`src/rtl/instr_fetch_unit_if.sv`:
```
// Bus bundle for instr_fetch_unit: instruction-memory request/response,
// redirect from execute, and the instruction hand-off to decode.
// master = the fetch unit, slave = its environment (memory + pipeline).
interface instr_fetch_unit_if;
  logic        imem_req;
  logic [31:0] imem_addr;
  logic        imem_gnt;
  logic        imem_rvalid;
  logic [31:0] imem_rdata;
  logic        redirect_valid;
  logic [31:0] redirect_pc;
  logic        instr_valid;
  logic        instr_ready;
  logic [31:0] instr_out;
  logic [31:0] instr_pc;
  logic [6:0]  opcode;
  logic        fetch_misaligned;

  modport master (
    output imem_req, imem_addr, instr_valid, instr_out, instr_pc, opcode, fetch_misaligned,
    input  imem_gnt, imem_rvalid, imem_rdata, redirect_valid, redirect_pc, instr_ready
  );

  modport slave (
    input  imem_req, imem_addr, instr_valid, instr_out, instr_pc, opcode, fetch_misaligned,
    output imem_gnt, imem_rvalid, imem_rdata, redirect_valid, redirect_pc, instr_ready
  );
endinterface

```
`src/rtl/instr_fetch_unit.sv`:
```
// Instruction fetch front end: owns the PC, issues in-order word fetches,
// buffers returned words in a DEPTH-entry prefetch FIFO and hands them to
// decode with their PC. A redirect flushes the FIFO and drops every word
// that was granted before it.
// Optional feature macro: IFU_MISALIGN_CHECK_EN -- a redirect to a target
// with nonzero low bits raises fetch_misaligned and stops fetching until an
// aligned redirect or reset. Without it the low target bits are ignored.
module instr_fetch_unit #(
  parameter logic [31:0] RESET_PC = 32'h0000_0000,
  parameter int          DEPTH    = 2
) (
  input  logic clk,
  input  logic rst_n,
  instr_fetch_unit_if.master bus
);
  localparam int PW = $clog2(DEPTH);
  localparam int CW = PW + 1;
  localparam logic [CW:0] L_DEPTH = (CW+1)'(DEPTH);

  logic [31:0]   r_fetch_pc;
  logic [31:0]   r_resp_pc;
  logic [CW-1:0] r_outstanding;
  logic [CW-1:0] r_discard;
  logic [CW-1:0] r_count;
  logic [PW-1:0] r_rd_ptr;
  logic [PW-1:0] r_wr_ptr;
  logic          r_misaligned;
  logic [31:0]   r_instr_mem [DEPTH];
  logic [31:0]   r_pc_mem    [DEPTH];

  logic          w_empty;
  logic          w_instr_valid;
  logic          w_pop;
  logic [CW:0]   w_used;
  logic          w_req;
  logic          w_grant;
  logic          w_push;
  logic [31:0]   w_target;

  assign w_empty       = (r_count == '0);
  assign w_instr_valid = rst_n && !bus.redirect_valid && !w_empty;
  assign w_pop         = w_instr_valid && bus.instr_ready;
  // Slots already committed (buffered + in flight, stale ones included) after this cycle's pop
  assign w_used        = {1'b0, r_count} + {1'b0, r_outstanding} - (CW+1)'(w_pop);
  assign w_req         = rst_n && !bus.redirect_valid && !r_misaligned && (w_used < L_DEPTH);
  assign w_grant       = w_req && bus.imem_gnt;
  assign w_push        = rst_n && bus.imem_rvalid && !bus.redirect_valid && (r_discard == '0);

`ifdef IFU_MISALIGN_CHECK_EN
  assign w_target = bus.redirect_pc;
`else
  assign w_target = bus.redirect_pc & 32'hFFFF_FFFC;
`endif

  assign bus.imem_req         = w_req;
  assign bus.imem_addr        = r_fetch_pc;
  assign bus.instr_valid      = w_instr_valid;
  assign bus.instr_out        = w_empty ? 32'h0 : r_instr_mem[r_rd_ptr];
  assign bus.instr_pc         = w_empty ? 32'h0 : r_pc_mem[r_rd_ptr];
  assign bus.opcode           = bus.instr_out[6:0];
  assign bus.fetch_misaligned = r_misaligned;

  // Control state: PCs, credit/discard counters, FIFO pointers, misalign flag
  always_ff @(posedge clk) begin
    if (!rst_n) begin
      r_fetch_pc    <= RESET_PC;
      r_resp_pc     <= RESET_PC;
      r_outstanding <= '0;
      r_discard     <= '0;
      r_count       <= '0;
      r_rd_ptr      <= '0;
      r_wr_ptr      <= '0;
      r_misaligned  <= 1'b0;
    end else if (bus.redirect_valid) begin
      // No grant is possible this cycle; everything still in flight is stale
      r_fetch_pc    <= w_target;
      r_resp_pc     <= w_target;
      r_outstanding <= r_outstanding - CW'(bus.imem_rvalid);
      r_discard     <= r_outstanding - CW'(bus.imem_rvalid);
      r_count       <= '0;
      r_rd_ptr      <= '0;
      r_wr_ptr      <= '0;
`ifdef IFU_MISALIGN_CHECK_EN
      r_misaligned  <= (bus.redirect_pc[1:0] != 2'b00);
`else
      r_misaligned  <= 1'b0;
`endif
    end else begin
      if (w_grant) r_fetch_pc <= r_fetch_pc + 32'd4;
      r_outstanding <= r_outstanding + CW'(w_grant) - CW'(bus.imem_rvalid);
      if (bus.imem_rvalid && (r_discard != '0)) r_discard <= r_discard - CW'(1);
      if (w_push) begin
        r_wr_ptr  <= r_wr_ptr + PW'(1);
        r_resp_pc <= r_resp_pc + 32'd4;
      end
      if (w_pop) r_rd_ptr <= r_rd_ptr + PW'(1);
      r_count <= r_count + CW'(w_push) - CW'(w_pop);
    end
  end

  // FIFO payload storage; not reset, outputs are masked while empty
  always_ff @(posedge clk) begin
    if (w_push) begin
      r_instr_mem[r_wr_ptr] <= bus.imem_rdata;
      r_pc_mem[r_wr_ptr]    <= r_resp_pc;
    end
  end
endmodule

```
`src/flat_wrapper.sv`:
```
// flat-port wrapper written by rule: the top's interface ports become plain ports
module instr_fetch_unit_flat 
#(
  parameter logic [31:0] RESET_PC = 32'h0000_0000,
  parameter int          DEPTH    = 2
)
  (clk, rst_n, bus_imem_req, bus_imem_addr, bus_instr_valid, bus_instr_out, bus_instr_pc, bus_opcode, bus_fetch_misaligned, bus_imem_gnt, bus_imem_rvalid, bus_imem_rdata, bus_redirect_valid, bus_redirect_pc, bus_instr_ready);
  instr_fetch_unit_if bus_i ();
  input  logic clk;
  input  logic rst_n;
  output wire logic [$bits(bus_i.imem_req)-1:0] bus_imem_req;
  output wire logic [$bits(bus_i.imem_addr)-1:0] bus_imem_addr;
  output wire logic [$bits(bus_i.instr_valid)-1:0] bus_instr_valid;
  output wire logic [$bits(bus_i.instr_out)-1:0] bus_instr_out;
  output wire logic [$bits(bus_i.instr_pc)-1:0] bus_instr_pc;
  output wire logic [$bits(bus_i.opcode)-1:0] bus_opcode;
  output wire logic [$bits(bus_i.fetch_misaligned)-1:0] bus_fetch_misaligned;
  input wire logic [$bits(bus_i.imem_gnt)-1:0] bus_imem_gnt;
  input wire logic [$bits(bus_i.imem_rvalid)-1:0] bus_imem_rvalid;
  input wire logic [$bits(bus_i.imem_rdata)-1:0] bus_imem_rdata;
  input wire logic [$bits(bus_i.redirect_valid)-1:0] bus_redirect_valid;
  input wire logic [$bits(bus_i.redirect_pc)-1:0] bus_redirect_pc;
  input wire logic [$bits(bus_i.instr_ready)-1:0] bus_instr_ready;
  assign bus_imem_req = bus_i.imem_req;
  assign bus_imem_addr = bus_i.imem_addr;
  assign bus_instr_valid = bus_i.instr_valid;
  assign bus_instr_out = bus_i.instr_out;
  assign bus_instr_pc = bus_i.instr_pc;
  assign bus_opcode = bus_i.opcode;
  assign bus_fetch_misaligned = bus_i.fetch_misaligned;
  assign bus_i.imem_gnt = bus_imem_gnt;
  assign bus_i.imem_rvalid = bus_imem_rvalid;
  assign bus_i.imem_rdata = bus_imem_rdata;
  assign bus_i.redirect_valid = bus_redirect_valid;
  assign bus_i.redirect_pc = bus_redirect_pc;
  assign bus_i.instr_ready = bus_instr_ready;
  instr_fetch_unit #(.RESET_PC(RESET_PC), .DEPTH(DEPTH)) u_core (.clk(clk), .rst_n(rst_n), .bus(bus_i));
endmodule
```
`config.mk`:
```
export PLATFORM = asap7
export DESIGN_NAME = instr_fetch_unit_flat
export DESIGN_NICKNAME = d
export VERILOG_FILES = /design/src/rtl/instr_fetch_unit_if.sv /design/src/rtl/instr_fetch_unit.sv /design/src/flat_wrapper.sv
export SDC_FILE = /design/constraint.sdc
export NUM_CORES = 1
export LEC_CHECK = 0
export ABC_AREA = 1
export BUFFER_PORTS_ARGS = -buffer_cell BUFx2_ASAP7_75t_R
export CAP_MARGIN = 25
export CORE_ASPECT_RATIO = 0.9
export CORE_MARGIN = 2.5
export CORE_UTILIZATION = 50
export CORNER = TC
export CTS_CLUSTER_SIZE = 30
export DETAILED_ROUTE_END_ITERATION = 10
export PLACE_DENSITY = 0.83
export SYNTH_ARGS = -nofsm -noshare
export SYNTH_HDL_FRONTEND = slang
export SYNTH_SLANG_ARGS = --single-unit
```
`constraint.sdc`:
```
# times in ps, capacitances in fF
create_clock -name clk -period 530 [get_ports clk]
set_input_delay 26.5 -clock clk [delete_from_list [all_inputs] [get_ports clk]]
set_output_delay 26.5 -clock clk [all_outputs]
set_load 5 [all_outputs]
```
* Yosys cells after proc, flatten, opt, wreduce, memory -nomap -nowiden
Memory sizes are Yosys's and may differ from the RTL's. A register that Yosys moved wholly into a read port is not among the register bits.
Index checks and enable logic that the tools add are counted.
Widths: inputs -> output; s select.
** Storage, ports and cells
- Flip-flop bits (word level) :: 72
- Bits in latches :: 0
- Bits in writable memories :: 128
- Memory bits (read-only) :: 0
- Output and inout port bits :: 106
- Logic and storage cells :: 58
- Memories :: 2
** Operators by class
- $add $sub $neg :: 12
- Multipliers :: 0
- Div/mod/pow operators :: 0
- Magnitude comparators :: 1
- Eq/ne operators :: 0
- Shifts and indexed selects :: 0
- Mux-type cells :: 15
- Bitwise gates (word level) :: 1
- Reduce and logical (&&, ||, !) cells :: 18
** Memory list
- u_core.r_instr_mem :: words 2, width 32, rd ports 1, clocked after Yosys merged registers in 1, wr ports 1, line instr_fetch_unit.sv:28 : logic [31:0] r_instr_mem [DEPTH];
- u_core.r_pc_mem :: words 2, width 32, rd ports 1, clocked after Yosys merged registers in 1, wr ports 1, line instr_fetch_unit.sv:29 : logic [31:0] r_pc_mem [DEPTH];
** Operators with widths (number)
- $mux 32 :: 6
- $add 32x3->32 const B :: 2
- $logic_and 1x1->1 :: 9
- $reduce_bool 2->1 :: 4
- $mux 1 :: 6
- $mux 2 :: 3
- $sub 2x1->2 :: 3
- $add 2x1->2 :: 2
- $logic_not 2->1 :: 2
- $add 2x2->3 :: 1
- $lt 3x2->1 const B :: 1
- $sub 3x1->3 :: 1
- $add 1x1->1 const B :: 2
- $logic_not 1->1 :: 2
- $reduce_or 2->1 :: 1
- $sub 2x1->2 const B :: 1
- $not 1->1 :: 1

* Depth between registers and ports, before layout
Gate-level depths: netlist (run 1).
- Depth in word-level cells :: 11
- Gate-level depth with buffers :: 13

* Least setup slack after synthesis (run 1)
No wires, ideal clock.
- Path kind :: register to register
- Start point :: register u_core.r_count[1]
- End point :: register u_core.r_fetch_pc[28], in the netlist u_core.bus.imem_addr[28]
- Setup time :: 21.5 ps
- Data arrival time :: 331.8 ps
- Data required time :: 508.5 ps
- Setup slack :: 176.7 ps
- Cell stages (with the launch flop) :: 11
- Buffers on the path :: 1
- Period minus slack after synthesis :: 353.3 ps
- Cell sequence :: DFFHQNx1 > NAND2x2 > NAND3x2 > XOR2x1 > OAI21x1 > AOI21x1 > NOR2x2 > AOI21x1 > BUFx6f > NAND2x1 > AOI21x1
** On the way
- Cells in the longest elaborated chain, start to end :: 9
- Elaborated cells between the ends (all ways) :: 10
** Ends and longest elaborated chain
- from (decl) :: line instr_fetch_unit.sv:24 : logic [CW-1:0] r_count;
- from (signal assigned) :: line instr_fetch_unit.sv:97 : r_count <= r_count + CW'(w_push) - CW'(w_pop);
- $logic_not 2->1 :: line instr_fetch_unit.sv:40 : assign w_empty = (r_count == '0);
- $logic_not 1->1 :: line instr_fetch_unit.sv:41 : assign w_instr_valid = rst_n && !bus.redirect_valid && !w_empty;
- $logic_and 1x1->1 :: line instr_fetch_unit.sv:41
- $logic_and 1x1->1 :: line instr_fetch_unit.sv:42 : assign w_pop = w_instr_valid && bus.instr_ready;
- $sub 3x1->3 (*) :: line instr_fetch_unit.sv:44 : assign w_used = {1'b0, r_count} + {1'b0, r_outstanding} - (CW+1)'(w_pop);
- $lt 3x2->1 (*) :: line instr_fetch_unit.sv:45 : assign w_req = rst_n && !bus.redirect_valid && !r_misaligned && (w_used < L_DEPTH);
- $logic_and 1x1->1 (*) :: line instr_fetch_unit.sv:45
- net bus_imem_req :: line flat_wrapper.sv:11 : output wire logic [$bits(bus_i.imem_req)-1:0] bus_imem_req;
- $logic_and 1x1->1 (*) :: line instr_fetch_unit.sv:46 : assign w_grant = w_req && bus.imem_gnt;
- $reduce_bool 2->1 (no line) (*)
- to (signal assigned) :: line instr_fetch_unit.sv:76 : r_fetch_pc <= w_target;
- to (signal assigned) :: line instr_fetch_unit.sv:89 : if (w_grant) r_fetch_pc <= r_fetch_pc + 32'd4;
- to (decl) :: line instr_fetch_unit.sv:20 : logic [31:0] r_fetch_pc;
Mark *: on every way through the listed nets, which the timed path passes. The rest lies on a longest branch.
A chain may end at the register's enable or synchronous reset.

==> qor.txt, run 1 <==
Syn. warnings: 1
Post-route setup TNS: 0 ps
Fin area: 187 um2
Final setup viols: 0
Syn Area/Cell: 0.121 um2
RSZ-0062 raised after global routing: false
Final WL: 3.61 mm
First-pass GRT wire length: 5.61 mm
Clock latency on the worst-skew pair: 89 ps
Worst VDD drop: 3.17 mV
Layout Nets: 1,661
Post-layout util: 0.612
Wire length on M3: 1.62 mm
Critical path arrival: 384 ps
Total power: 1.25 mW
M4 WL post-DR: 464 um
Die Ht: 21.7 um
Core area: 305 um2
CP required: 503 ps
Die Width: 23.6 um
Register bit total from synthesis: 193
DP Area: 166 um2
Crit start category: register
Die area: 512 um2
Iteration-0 DRC Markers: 279
Achievable frequency: 2430 MHz
Leak pwr: 167 nW
CP max stage cell: BUFx3
Post-route DRC: 0
Final Wtd Congestion: 0.537
Post-synthesis instance total: 1,287
CTS Sinks: 193
Clk_skew: 8.29 ps
DR vias: 12,000
CTS clk-pin slew, worst paths: 20 ps
ANT cells: 0
Status: finished, final reports clean
Period minus WS final: 411 ps
Vias in the first global route: 10,800
Slew margin rel.: 0.345
Slew @ Worst Pin: 210 ps
Worst hold stages: 5
Mapped cell area: 155 um2
Crit end category: output port
R2R depth: 10
Sequential fraction of the synthesis area: 0.362
Layout fillers: 1,438
DRT Pass-1 Iters: 4
Hold slack: 5.87 ps
Max-slew violation count: 0
Synth unique cells: 33
Share of cells above drive strength 1: 0.408
Post-CTS Resized: 0
Via density: 6.94
Final hold violations: 0
# port buffers: 168
M2 wire length: 1.45 mm
M4 Usage GRT: 0.0392
H-tree depth: 4
WL/cell: 2.09 um
Initial Util: 0.509
Pin count of the biggest net entering global routing: 126
Antenna-violating nets left: 0
CTS buffer count: 17
Top Ports: 176
GR Util M2: 0.194
Row count: 61
CP cell instances: BUFx3, NAND2x1, OA211x2, BUFx2
Gr busiest metal: M2
GRT overflow: 0
Post-DP HPWL: 2.44 mm
Crit Path Max Fanout: 61
Max-cap violations: 0
Hold Path Class: in -> reg
CP max stage delay: 95 ps
PD cells: 6720 mW/mm2
Area growth syn-to-layout: 20.1%
Period utilization: 0.775
GR Util M3: 0.154
CTS tree: built
CTS max path bufs: 2
GRT Total Usage: 0.0824
Clock tree root buffer cell: BUFx4
Critical path class: reg -> out
[cell usage after synthesis]
library cell,instances,area [um2]
AO22x1,1,0.131
NAND3x2,1,0.292
AOI221x1,1,0.204
NOR2x1,89,7.79
BUFx2,89,6.49
NAND2x1,225,19.7
AOI211x1,2,0.350
OR4x1,9,0.919
NAND2x2,2,0.292
AO21x1,77,6.74
XNOR2x2,1,0.160
INVx2,1,0.0583
AND3x1,30,2.62
AOI21x1,95,11.1
NOR3x1,3,0.481
XOR2x1,2,0.350
OA21x2,104,10.6
OAI21x1,38,4.43
TIELOx1,1,0.0437
AND4x1,6,0.612
BUFx3,2,0.175
OA211x2,72,8.40
NAND3x1,15,2.41
DFFHQNx1,193,56.3
INVx1,150,6.56
XOR2x2,11,1.76
AO32x1,2,0.233
OR2x2,2,0.175
NOR2x2,4,0.583
AND2x2,45,3.94
INVx3,1,0.0729
OR3x1,8,0.700
BUFx6f,5,0.729
[where the power goes]
group	internal (mW)	total (mW)	leakage, nW	switching [mW]
combinational	0.157	0.287	115	0.130
sequential	0.529	0.584	43.2	0.0550
clock	0.202	0.382	8.75	0.180
[registers in the layout, indices dropped and copies added (netlist names), named ones only]
signal / count
u_core.r_count: 2
u_core.r_discard: 2
u_core.r_pc_mem: 60
u_core.r_instr_mem: 64
u_core.r_rd_ptr: 1
u_core.r_outstanding: 2
u_core.r_resp_pc: 30
u_core.r_wr_ptr: 1
u_core.bus.imem_addr: 30
[metal layers]
layer | vias up | share of wire
M7 | - | 0
M6 | 0 | 0
M5 | 0 | 0.022
M4 | 90 | 0.13
M3 | 735 | 0.45
M2 | 6364 | 0.40
M1 | 4782 | -
[cells by family (layout without fill, tap and decap cells)]
logic type,after synthesis,after routing,share of synthesized area
buffers and inverters,248,561,0.0907
DFF,193,193,0.362
AOI/OAI and AO/OA,392,392,0.272
other,1,5,0.000282
xor gates and xnor gates,14,14,0.0146
and+or+nand+nor,439,439,0.261
[worst paths after layout]
check / startpoint / end / slack [ps]
min: bus_imem_rvalid / u_core.r_discard[0] / 6
max reg2reg: u_core.r_count[0] / u_core.bus.imem_addr[16] / 132
min reg2reg: u_core.r_instr_mem[1][31] / u_core.r_instr_mem[1][31] / 52
max: register / bus_instr_out[12] / 119
[worst max-delay path, delay by kind of cell, from the launching register on]
kind                   cells  cell delay (ps)
AOI/OAI and AO/OA          1               47
and+or+nand+nor            1               24
buffers and inverters      2              125
DFF                        1               89
[final cells by class]
type / count / area, um2 / area share
tap: 122 / 3.56 / 0.0191
multi-input combinational: 845 / 84.9 / 0.455
tie: 5 / 0.219 / 0.00117
clock inverter: 10 / 2.03 / 0.0109
clock buffer: 22 / 4.77 / 0.0256
timing repair buffer: 377 / 28.0 / 0.150
sequential: 193 / 56.3 / 0.302
inverter: 152 / 6.69 / 0.0359
[per-stage QoR]
| stage | setup WS, ps | cells |
|---|---|---|
| after floorplan | 177 | 1291 |
| final | 119 | 1726 |
| after detailed placement | 135 | 1499 |
| after CTS | 123 | 1726 |
| after global placement | 141 | 1499 |
| after global routing | 103 | 1726 |
[cell usage in the layout, fill, tap and decap left out, drive strengths merged, types with 2 or more instances in the layout]
| cell type | Yosys | routed |
|---|---|---|
| OR2 | 2 | 2 |
| INV | 152 | 158 |
| DFFHQN | 193 | 193 |
| TIELO | 1 | 5 |
| AND3 | 30 | 30 |
| NOR3 | 3 | 3 |
| AND2 | 45 | 45 |
| NOR2 | 93 | 93 |
| NAND3 | 16 | 16 |
| CKINVDC | 0 | 4 |
| OA211 | 72 | 72 |
| AO32 | 2 | 2 |
| AO21 | 77 | 77 |
| BUF | 96 | 399 |
| OR4 | 9 | 9 |
| NAND2 | 227 | 227 |
| OR3 | 8 | 8 |
| OA21 | 104 | 104 |
| AOI211 | 2 | 2 |
| AOI21 | 95 | 95 |
| OAI21 | 38 | 38 |
| XOR2 | 13 | 13 |
| AND4 | 6 | 6 |
[timing repair]
action / CTS / global route
setup buffers: 0 / 0
endpoints found under the hold margin: 126 / 0
hold buffers: 195 / 0
No activity file was read; power rests on OpenSTA's default activity.
==> run 2, diff against run 1 <==
==> constraint.sdc (replaced) <==
# times in ps, capacitances in fF
create_clock -name clk -period 420 [get_ports clk]
set_input_delay 21 -clock clk [delete_from_list [all_inputs] [get_ports clk]]
set_output_delay 21 -clock clk [all_outputs]
set_load 5 [all_outputs]
==> qor.txt, run 2 (synthesis gave the netlist of run 1 again) <==
Status: finished, final reports clean
M4 WL post-DR: 478 um
Die Ht: 21.7 um
Critical path depth: 4
RSZ-0062 raised after global routing: false
Crit Path Max Fanout: 62
CTS clk-pin slew, worst paths: 19 ps
Top Ports: 176
CP required: 399 ps
R2R depth: 10
Vias in the first global route: 11,000
CTS buffer count: 17
Placed Cells incl. Taps: 1,503
Area growth syn-to-layout: 20.1%
Top reg by flops: u_core.r_instr_mem
Post-route DRC: 0
Clock tree root buffer cell: BUFx4
Setup Buffers After CTS: 0
Pin count of the biggest net entering global routing: 90
PD cells: 8300 mW/mm2
CP max stage delay: 84 ps
Reg2reg end: u_core.bus.imem_addr[23]
Slew @ Worst Pin: 203 ps
CTS tree: built
DR vias: 12,100
Core area: 305 um2
Commonest non-fill, non-tap cells in the layout: BUFx2 (371), NAND2x1 (225), DFFHQNx1 (192)
Crit path max-delay family: buffers and inverters
CP max stage cell: DFFHQNx1
Via density: 6.99
Max-slew violation count: 0
Post-DP HPWL: 2.49 mm
GRT Total Usage: 0.0834
Crit start category: register
Worst Setup SP: u_core.r_count[0]
Final setup viols: 0
Initial Util: 0.509
CP cell instances: NAND2x2, BUFx3, OA211x2, BUFx2
Final hold violations: 0
Worst VDD drop: 3.24 mV
Slew margin rel.: 0.367
Period minus WS final: 386 ps
Iteration-0 DRC Markers: 274
Antenna-violating nets left: 0
Final Non-Filler Cells: 1,733
H-tree depth: 4
Post-CTS Resized: 0
Reg2reg setup slack: 55 ps
Clk_skew: 5.85 ps
Hold_buf cts: 199
Crit end category: output port
Row count: 61
Die Width: 23.6 um
CTS Sinks: 193
WL/cell: 2.08 um
CTS max path bufs: 2
Achievable frequency: 2590 MHz
GRT overflow: 0
First-pass GRT wire length: 5.68 mm
Final Wtd Congestion: 0.531
Post-route setup TNS: 0 ps
Largest regs: u_core.r_instr_mem: 64 flops, u_core.r_pc_mem: 60 flops
# port buffers: 168
Buffers & Inverters on Critical Path: 2
Leak pwr: 168 nW
Fin area: 187 um2
DP Area: 166 um2
Max-cap violations: 0
Max FFs per register: 64
Clock latency on the worst-skew pair: 86 ps
Layout Nets: 1,670
DRT Pass-1 Iters: 3
Critical path class: reg -> out
Period utilization: 0.919
Wire length on M3: 1.62 mm
Hold Path Class: in -> reg
Final WL: 3.60 mm
Critical path arrival: 365 ps
Die area: 512 um2
End of the critical path: bus_opcode[1]
Share of cells above drive strength 1: 0.410
Commonest non-fill, non-tap cell in the layout: BUFx2
ANT cells: 0
M2 wire length: 1.43 mm
RR Startpoint: u_core.r_count[0]
run 2: power by group:
part	switching, mW	internal (mW)
combinational	0.165	0.199
sequential	0.0678	0.668
clock	0.209	0.241
total	0.442	1.11
run 2: worst min path at each step:
stage / to / cells after the start / from
after floorplan: u_core.r_instr_mem[1][31] / 2 / bus_imem_rdata[31]
after global placement: u_core.r_instr_mem[1][31] / 3 / bus_imem_rdata[31]
after detailed placement: u_core.r_instr_mem[1][31] / 3 / bus_imem_rdata[31]
after CTS: u_core.r_discard[0] / 5 / bus_imem_rvalid
after global routing: u_core.r_resp_pc[21] / 5 / bus_redirect_pc[21]
final: u_core.r_resp_pc[19] / 5 / bus_redirect_pc[19]
run 2: final cells by class:
cell class	instances	area (um2)
tie cells	5	0.219
repair buffers	386	29.1
inverters	152	6.69
clock inverters	7	1.17
fillers	1454	118
clock buffers	23	4.67
flip-flops and latches	193	56.3
well taps	122	3.56
multi-input cells	845	84.9
run 2: metrics by stage:
step | power, mW | setup slack, ps | utilization | hold slack, ps
finish | 1.55 | 34.0 | 0.612 | 6.03
global route | 1.59 | 20.2 | 0.612 | 3.60
CTS | 1.55 | 36.9 | 0.612 | 0.575
detailed placement | 1.07 | 37.1 | 0.545 | 48.5
global placement | 1.06 | 42.1 | 0.545 | 47.3
floorplan | 1.02 | 66.7 | - | 27.1
run 2: metal layers:
metal	vias up	global-route usage
M1	4797	-
M2	6448	0.200
M3	775	0.155
M4	88	0.0361
M5	2	0.0156
M6	0	0
M7	-	0
run 2: worst reg2reg max path: cells and delay by family (launching register included):
kind            cells  stage delay (ps)
compound gates      4               77
xor+xnor            1               37
simple gates        4              105
buf+inv             1               42
flops               1               84
==> run 3, diff against run 2 <==
--- a/config.mk
+++ b/config.mk
@@ -12,9 +12,11 @@
 export CORE_MARGIN = 2.5
 export CORE_UTILIZATION = 50
 export CORNER = TC
+export CTS_BUF_LIST = BUFx4_ASAP7_75t_R
 export CTS_CLUSTER_SIZE = 30
 export DETAILED_ROUTE_END_ITERATION = 10
 export PLACE_DENSITY = 0.83
+export REMOVE_ABC_BUFFERS = 1
 export SYNTH_ARGS = -nofsm -noshare
 export SYNTH_HDL_FRONTEND = slang
 export SYNTH_SLANG_ARGS = --single-unit
==> qor.txt, run 3 (synthesis gave the netlist of run 1 again) <==
Share of cells above drive strength 1: 0.411
Critical path arrival: 359 ps
Clk network pwr share: 0.214
Total power: 1.39 mW
Initial Util: 0.509
WL/cell: 2.03 um
CTS Sinks: 193
Switching Fraction: 0.313
Max FFs per register: 64
Post-DP HPWL: 2.44 mm
Area growth syn-to-layout: 18.2%
Crit start category: register
Slew @ Worst Pin: 213 ps
Period minus WS final: 380 ps
Period utilization: 0.905
CTS buffer count: 17
Combinational fraction of design power: 0.261
DRT Pass-1 Iters: 4
# port buffers: 168
GRT overflow: 0
Max-slew violation count: 0
CTS clk-pin slew, worst paths: 32 ps
Setup Buffers After CTS: 0
Final Wtd Congestion: 0.560
First-pass GRT wire length: 5.50 mm
Crit Path Max Fanout: 62
Die Width: 23.6 um
Largest regs: u_core.r_instr_mem: 64 flops, u_core.r_pc_mem: 60 flops
Top reg by flops: u_core.r_instr_mem
H-tree depth: 4
CP required: 399 ps
Clock tree root buffer cell: BUFx4
CTS tree: built
Iteration-0 DRC Markers: 326
CTS max path bufs: 2
Final setup viols: 0
Hold Path Class: in -> reg
Worst VDD drop: 3.09 mV
Post-route setup TNS: 0 ps
Final hold violations: 0
Seq pwr share: 0.525
Core area: 305 um2
Clk_skew: 6.77 ps
Commonest non-fill, non-tap cell in the layout: BUFx2
Max-cap violations: 0
Status: finished, final reports clean
Pin count of the biggest net entering global routing: 101
Antenna-violating nets left: 0
NetSw: 0.435 mW
Row count: 61
Storage cell area: 56.3 um2
Critical path class: reg -> out
RSZ-0062 raised after global routing: false
DR vias: 11,900
Leak pwr: 163 nW
Post-route DRC: 0
Top Ports: 176
Final WL: 3.52 mm
Area occupied by multi-input gates: 84.9 um2
Crit end category: output port
Clock latency on the worst-skew pair: 81 ps
PD cells: 7570 mW/mm2
Slew margin rel.: 0.334
Achievable frequency: 2630 MHz
Die area: 512 um2
Layout Nets: 1,669
Int Pwr: 0.954 mW
Via density: 6.85
GRT Total Usage: 0.0810
Die Ht: 21.7 um
Vias in the first global route: 10,900
ANT cells: 0
Commonest non-fill, non-tap cells in the layout: BUFx2 (365), NAND2x1 (225), DFFHQNx1 (192)
Layout fillers: 1,508
[run 3: cell count changes in the layout (fill, tap and decap cells not counted), sizes merged]
cell,delta
BUF,-7
CKINVDC,-2
INV,+10
[run 3: routing by layer]
metal	wire (um)	track usage	vias up
M7	0	0	-
M6	0	0	0
M5	105	0.0188	0
M4	418	0.0372	100
M3	1630	0.157	674
M2	1360	0.182	6313
M1	-	-	4797
[run 3: final timing paths]
check / endpoint / start / depth (start not counted) / slack (ps)
worst min-delay path: u_core.r_discard[0] / bus_imem_rvalid / 5 / 7
worst min register to register: u_core.r_instr_mem[1][31] / u_core.r_instr_mem[1][31] / 1 / 51
worst max-delay path: bus_instr_pc[31] / u_core.r_count[0] / 4 / 40
worst max register to register: u_core.bus.imem_addr[31] / u_core.r_count[0] / 10 / 50
[run 3: power groups by stage]
| stage | Combinational, mW | Sequential, mW | Clock, mW |
|---|---|---|---|
| after detailed placement | 0.315 | 0.753 | 0 |
| after global placement | 0.310 | 0.752 | 0 |
| after CTS | 0.361 | 0.730 | 0.300 |
| after global routing | 0.381 | 0.735 | 0.315 |
| final | 0.363 | 0.730 | 0.297 |
| after floorplan | 0.265 | 0.749 | 0 |
[run 3: area by class of cell]
class,instances,area share
clock buffer,17,0.00945
clock inverter,15,0.00754
inverter,152,0.0364
multi-input combinational,845,0.462
sequential,193,0.307
tap,122,0.0194
tie,5,0.00119
timing repair buffer,385,0.157
[run 3: what timing repair did]
action                                  in CTS  in global routing
resized for setup                            0                  0
endpoints found under the setup margin       0                  0
hold endpoints to repair                   126                  0
hold buffers                               197                  0
[run 3: per-stage QoR]
| stage | setup slack, ps | util | cells | cell area [um2] | hold slack [ps] |
|---|---|---|---|---|---|
| 6_report | 39.8 | 0.602 | 1734 | 184 | 6.90 |
| 5_1_grt | 18.6 | 0.602 | 1734 | 184 | 1.75 |
| 4_1_cts | 36.7 | 0.602 | 1734 | 184 | 0.710 |
| 3_5_place_dp | 60.3 | 0.545 | 1505 | 166 | 48.2 |
| 3_3_place_gp | 62.1 | 0.545 | 1505 | 166 | 47.1 |
| 2_1_floorplan | -268 | - | 1195 | 148 | 21.9 |
[run 3: critical path, stage by stage, from the launching register on]
cell and delay, ps:
DFFHQNx1 86, NAND2x2 20, BUFx3 57, OA211x2 68
BUFx2 30
